$ cat config.mk
export PLATFORM = asap7
export DESIGN_NAME = apb_master
export DESIGN_NICKNAME = d
export VERILOG_FILES = /design/src/rtl/apb_master.sv
export SDC_FILE = /design/constraint.sdc
export NUM_CORES = 1
export LEC_CHECK = 0
export BUFFER_PORTS_ARGS = -buffer_cell BUFx4_ASAP7_75t_R
export CORE_ASPECT_RATIO = 0.9
export CORE_MARGIN = 1
export CORE_UTILIZATION = 30
export CORNER = BC
export DETAILED_ROUTE_END_ITERATION = 10
export PLACE_DENSITY_LB_ADDON = 0.25
export SYNTH_ARGS = -nofsm -noshare
export SYNTH_HDL_FRONTEND = slang
export SYNTH_SLANG_ARGS = --single-unit
$ cat constraint.sdc
# times in ps, capacitances in fF
create_clock -name clk -period 245 [get_ports clk]
set_clock_uncertainty 15 [all_clocks]
set_input_delay 24.5 -clock clk [delete_from_list [all_inputs] [get_ports clk]]
set_output_delay 24.5 -clock clk [all_outputs]
set_load 1 [all_outputs]
$ cat src/rtl/apb_master.sv
// APB requester: accepts one upstream request at a time and runs it as a single APB transfer.
// Optional ACCESS-phase timeout abort is built when APB_TIMEOUT_EN is defined.
module apb_master #(
    parameter int TO_CYCLES = 256
) (
    input  logic        clk,
    input  logic        rstn,
    input  logic        req_valid,
    output logic        req_ready,
    input  logic [31:0] req_addr,
    input  logic        req_write,
    input  logic [3:0]  req_strb,
    input  logic [31:0] req_wdata,
    output logic        rsp_valid,
    input  logic        rsp_ready,
    output logic [31:0] rsp_rdata,
    output logic        rsp_err,
    output logic        psel,
    output logic        penable,
    output logic        pwrite,
    output logic [31:0] paddr,
    output logic [3:0]  pstrb,
    output logic [31:0] pwdata,
    input  logic [31:0] prdata,
    input  logic        pslverr,
    input  logic        pready
);

    // state  | meaning
    // IDLE   | ready for a new upstream request
    // SETUP  | APB setup phase, psel=1 penable=0, one cycle
    // ACCESS | APB access phase, waiting for pready (or timeout)
    // RESP   | response held on rsp_* until rsp_ready
    typedef enum logic [1:0] {
        IDLE   = 2'd0,
        SETUP  = 2'd1,
        ACCESS = 2'd2,
        RESP   = 2'd3
    } state_t;

    state_t state;
    state_t state_nx;
    logic   accept;
    logic   done;
    logic   abort;

    assign done = (state == ACCESS) && pready;

`ifdef APB_TIMEOUT_EN
    localparam int CW = (TO_CYCLES > 1) ? $clog2(TO_CYCLES) : 1;
    localparam logic [CW-1:0] TO_LAST = CW'(TO_CYCLES - 1);

    logic [CW-1:0] to_cnt;

    // Completion has priority: abort only fires when pready is low.
    assign abort = (state == ACCESS) && !pready && (to_cnt == TO_LAST);

    always_ff @(posedge clk) begin
        if (!rstn) begin
            to_cnt <= '0;
        end else if (state == SETUP) begin
            to_cnt <= '0;
        end else if ((state == ACCESS) && !pready && !abort) begin
            to_cnt <= to_cnt + 1'b1;
        end
    end
`else
    assign abort = 1'b0;

    if (TO_CYCLES > 0) begin : g_no_timeout
    end
`endif

    always_ff @(posedge clk) begin
        if (!rstn) begin
            state <= IDLE;
        end else begin
            state <= state_nx;
        end
    end

    always_comb begin
        state_nx  = state;
        req_ready = 1'b0;
        psel      = 1'b0;
        penable   = 1'b0;
        rsp_valid = 1'b0;
        accept    = 1'b0;
        case (state)
            IDLE: begin
                req_ready = rstn;
                accept    = req_valid && rstn;
                if (accept) begin
                    state_nx = SETUP;
                end
            end
            SETUP: begin
                psel     = 1'b1;
                state_nx = ACCESS;
            end
            ACCESS: begin
                psel    = 1'b1;
                penable = 1'b1;
                if (done || abort) begin
                    state_nx = RESP;
                end
            end
            RESP: begin
                rsp_valid = 1'b1;
                if (rsp_ready) begin
                    state_nx = IDLE;
                end
            end
            default: state_nx = IDLE;
        endcase
    end

    // APB request fields are captured once at accept and held until the next accept.
    always_ff @(posedge clk) begin
        if (!rstn) begin
            paddr     <= '0;
            pwrite    <= 1'b0;
            pstrb     <= '0;
            pwdata    <= '0;
            rsp_rdata <= '0;
            rsp_err   <= 1'b0;
        end else begin
            if (accept) begin
                paddr  <= {req_addr[31:2], 2'b00};
                pwrite <= req_write;
                pstrb  <= req_write ? req_strb : 4'b0000;
                pwdata <= req_wdata;
            end
            if (done) begin
                rsp_rdata <= pwrite ? 32'h0 : prdata;
                rsp_err   <= pslverr;
            end else if (abort) begin
                rsp_rdata <= 32'h0;
                rsp_err   <= 1'b1;
            end
        end
    end

endmodule

# Word level (Yosys, flattened, before mapping)
# Cells that the tools add are included.
dict set report word_totals {
  input_bits 107
  register_bits 102
  wordCells 31
}
dict set report op_classes {
  mux 13
  reduce_logical 5
  n_eq_ne 6
}
# operator count
set op_table {}
lappend op_table {{$mux W32} 2}
lappend op_table {{$pmux W2 S4} 1}
lappend op_table {{$mux W1} 6}
lappend op_table {{$mux W2} 3}
lappend op_table {{$ne A2 B2 Y1 const B} 3}
lappend op_table {{$eq A2 B2 Y1 const B} 2}
lappend op_table {{$mux W4} 1}
lappend op_table {{$reduce_and A3 Y1} 1}
lappend op_table {{$eq A2 B1 Y1 const B} 1}
lappend op_table {{$logic_and A1 B1 Y1} 2}
lappend op_table {{$logic_not A2 Y1} 1}
lappend op_table {{$reduce_or A2 Y1} 1}

# Logic depth before layout (Yosys ltp)
dict set report depth {
  word_depth 4
  ltp_mapped 6
  ltp_nobuf 3
}

# Worst setup path after synthesis
# OpenSTA, ideal clock, no wires.
dict set report synth_path {
  path_type {flip-flop to flip-flop}
  startpoint {reg state[1]}
  endpoint {reg pstrb[0]}
  path_stages_with_launch 7
  t_arrival_ps 146.9
  path_buffers 3
  slack_ps 68.1
  setup_ps 15.1
  path_cell_list {DFFHQNx1 > BUFx6f > AND4x2 > BUFx12f > BUFx12f > AND3x1 > OA21x2}
}
dict set report synth_via {
  elab_chain_cells 2
}
# item line
set synth_lines {}
lappend synth_lines {{start: declaration} 41} ;# state_t state;
lappend synth_lines {{start signal: assignment} 78} ;# state <= state_nx;
lappend synth_lines {{$logic_not A2 Y1} 89} ;# case (state)
lappend synth_lines {{$mux W1} 89}
lappend synth_lines {{end signal: assignment} 131} ;# pstrb <= req_write ? req_strb : 4'b0000;
lappend synth_lines {{end: declaration} 22} ;# output logic [3:0] pstrb,
# No other way between the ends.
# A chain may end at the register's enable or synchronous reset.

# Worst setup path after layout
dict set report layout_path {
  startpoint {reg state[1]}
  endpoint {reg paddr[4]}
}
dict set report layout_via {
  elab_chain_cells 2
}
# item line
set layout_lines {}
lappend layout_lines {{$logic_not A2 Y1} 89}
lappend layout_lines {{$mux W1} 89}
lappend layout_lines {{end signal: assignment} 129} ;# paddr <= {req_addr[31:2], 2'b00};
lappend layout_lines {{end: declaration} 21} ;# output logic [31:0] paddr,
# No other way between the ends.

==> run_results.csv <==
group,metric,value,unit
outcome,outcome,"finished, final reports clean",
sta,slew-limit-headroom,67.24,%
critical_path,timing.setup.critical_path_class,"flip-flop to flip-flop",
logic_synthesis,most_common_cell_in_the_netlist,"INVx1_ASAP7_75t_R",
sta,post_layout_min_period,234.0,ps
route,antenna_violating_nets_post_route,0,
clocking,cts_inserted_buffers,9,
route,initialDrtViolationCount,127,
logic_synthesis,synth.top_cells.by_count,"103 x INVx1_ASAP7_75t_R, 102 x DFFHQNx1_ASAP7_75t_R, 63 x NOR3x1_ASAP7_75t_R",
critical_path,worst-endpoint-required,283,ps
route,num_vias,6176,
clocking,clock_pin_transition_on_the_worst_setup_and_hold_timing_paths,24,ps
layout,multi_input_logic_area,30.73,um2
sta,fmax,4.274,GHz
floorplan,floorplan.die.width,18.20,um
logic_synthesis,syn-mean-instance-area,0.1319,um2
clocking,later_pin_clock_latency_in_the_skew_report,49,ps
layout,antenna-diode-count,0,
clocking,cts_max_level,3,
clocking,cts.sinks,102,
critical_path,cp-start-kind,"flip-flop",
sta,tightestPinTransition,104.8,ps
critical_path,cp_num_buf_inv,2,
critical_path,cp_data_arrival_time,272,ps
placement,place_worst_setup_slack,41.57,ps
sta,layout_worst_path_cycle_share,95.50,%
floorplan,die-height,16.58,um
clocking,cts_repair_resize_count,0,
placement,globalplace.congestion,0.5319,
logic_synthesis,ys_ff_latch,102,
layout,synthToLayoutAreaGrowth,57.34,%
route,via_per_inst,5.767,
global_routing,first_pass_grt_wire_length,2892,um
global_routing,first_global_vias,6132,
layout,fin_nets,1067,
critical_path,worstPathCellList,"AND4x2, BUFx24, NOR3x1, AO21x2, BUFx2",
critical_path,worst-path-max-fanout,52,
critical_path,cp_capture_type,"flip-flop",
route,wl_m4,132,um
power,post-layout-total-power,1.641,mW
power,cellLeakagePower,71.33,nW
power,ir_drop,4719,uV
clocking,clock_tree_from_tritoncts,"done",
logic_synthesis,seq_area_frac_synth,41.98,%
power,power.density_cell_area,14720,nW/um2
global_routing,groute.usage.overall,7.357,%
clocking,cts_root_buf,"BUFx4_ASAP7_75t_R",
floorplan,initial_utilization,30.66,%
sta,report.final.slew_viol_count,0,
logic_synthesis,mappedNetlistArea,70.84,um2
critical_path,crit_family,"simple AND/OR/NAND/NOR gates",
placement,place.detailed.hpwl,1265,um
critical_path,cp_slowest_cell,"DFFHQNx1_ASAP7_75t_R",
hold_path,hold_class,"primary input to flip-flop",
global_routing,grt_remaining_overflow,0,
sta,rsz0062_at_grt,"false",
layout,layout.filler_cells,1142,
route,drt-pass1-iter-count,3,
logic_synthesis,synth.largest_area_cell,"DFFHQNx1_ASAP7_75t_R",
global_routing,grt_max_degree,53,
route,post_drt_wl_per_cell,1.721,um
route,wl_m2,621,um
sta,finalSetupTns,0,ps
clocking,clock_tree.buffer_depth,2,
critical_path,critical-path-max-stage-delay,58,ps
logic_synthesis,ys_warn_count,1,
floorplan,die_area,301.7,um2
logic_synthesis,netlist_top_cells_area,"DFFHQNx1_ASAP7_75t_R 42%, NOR3x1_ASAP7_75t_R 14%, AO21x2_ASAP7_75t_R 7.2%, INVx1_ASAP7_75t_R 6.4%, AO21x1_ASAP7_75t_R 5.8%",
sta,timing.hold.ws,2.663,ps
route,wirelength,1843,um
logic_synthesis,asyncSetResetFlopFracSynth,0,%
logic_synthesis,synthFlopType,"DFFHQNx1_ASAP7_75t_R",
floorplan,std_cell_rows,53,
job,maxCapViolCount,0,
layout,fraction_of_final_layout_cells_with_drive_strength_greater_than_1,58.96,%
floorplan,boundaryPins,213,
route,m3RoutedLength,946,um
sta,report.final.setup_viol,0,
logic_synthesis,yosys.area.top_type_share,41.98,%
logic_synthesis,netlist_instances,537,
floorplan,core_area,231.0,um2
layout,sequential_cell_area,29.74,um2
sta,hold_viol,0,
placement,io_buffers,208,
sta,postLayoutSetupSlackWorst,11.02,ps
logic_synthesis,ys_types,23,
route,drc,0,
==> where the power goes <==
part           internal, mW  switching (mW)  leakage, nW
registers             0.692          0.0352         16.6
clock network         0.215           0.245         2.00
logic                 0.279           0.174         52.7
total                  1.19           0.454         71.3
==> area by class of cell <==
class	instances	area share, %
timing repair buffer	460	36.35
multi-input combinational	281	27.57
sequential	102	26.68
inverter	104	4.094
tap	106	2.773
clock buffer	11	1.609
clock inverter	5	0.8371
tie	2	0.07848
==> cells by family (layout without fill, tap and decap cells) <==
group	Yosys count	in the layout	synth area share [%]
compound gates	103	103	14.08
simple gates	177	177	29.08
xor+xnor	1	1	0.2264
buf+inv	153	580	14.57
flops	102	102	41.98
other cells	1	2	0.06174
==> flip-flops by register name (all words and copies together) (netlist names) <==
name,count
pwrite,1
pstrb,4
state,2
rsp_rdata,32
paddr,30
rsp_err,1
pwdata,32
==> cells in the final DEF (no fill, tap or decap), types with 2 or more instances in the layout <==
| cell | instances |
|---|---|
| INVx3_ASAP7_75t_R | 2 |
| AND4x1_ASAP7_75t_R | 32 |
| BUFx2_ASAP7_75t_R | 237 |
| AO21x2_ASAP7_75t_R | 50 |
| NOR3x1_ASAP7_75t_R | 63 |
| BUFx24_ASAP7_75t_R | 3 |
| NOR2x1_ASAP7_75t_R | 5 |
| INVx1_ASAP7_75t_R | 103 |
| AND2x2_ASAP7_75t_R | 35 |
| BUFx6f_ASAP7_75t_R | 6 |
| BUFx3_ASAP7_75t_R | 8 |
| DFFHQNx1_ASAP7_75t_R | 102 |
| OA21x2_ASAP7_75t_R | 4 |
| AO21x1_ASAP7_75t_R | 47 |
| NAND2x1_ASAP7_75t_R | 2 |
| TIELOx1_ASAP7_75t_R | 2 |
| BUFx4_ASAP7_75t_R | 217 |
| AND3x1_ASAP7_75t_R | 37 |
==> worst reg2reg max path: cells and delay by family, from the launching register on <==
family	cells	stage delay [ps]
flip-flops	1	58
AND/OR/NAND/NOR	2	104
buffers and inverters	2	39
AO/OA/AOI/OAI	1	22
==> worst paths after layout <==
kind                            slack, ps  cells after the start              startpoint                      to
worst max-delay path                   11                      5   state[1]$_SDFFE_PN0P_   paddr[4]$_SDFFE_PN0P_
worst min register to register         36                      2  pwdata[4]$_SDFFE_PN0P_  pwdata[4]$_SDFFE_PN0P_
worst max register to register         11                      5   state[1]$_SDFFE_PN0P_   paddr[4]$_SDFFE_PN0P_
worst min-delay path                    3                      4               req_write   pstrb[2]$_SDFFE_PN0P_
==> repair_timing <==
| item | CTS | global route |
|---|---|---|
| setup buffers | 0 | 0 |
| hold endpoints to repair | 102 | 46 |
| hold buffers | 170 | 67 |
==> per-layer routing <==
layer / part of all wire [%] / global-route usage, % / up-vias
M4: 7.2 / 2.308 / 162
M1: - / - / 2578
M5: 7.7 / 4.058 / 0
M7: 0 / 0 / -
M2: 34 / 13.80 / 3117
M6: 0 / 0 / 0
M3: 51 / 15.62 / 319
==> per-stage QoR <==
step | cells | cell area, um2 | util (%)
2_1_floorplan | 538 | 70.89 | -
3_3_place_gp | 818 | 91.46 | 39.58
3_5_place_dp | 818 | 91.46 | 39.58
4_1_cts | 1004 | 106.6 | 46.13
5_1_grt | 1071 | 111.5 | 48.24
6_report | 1071 | 111.5 | 48.24
Power figures use the tool's default switching activity.
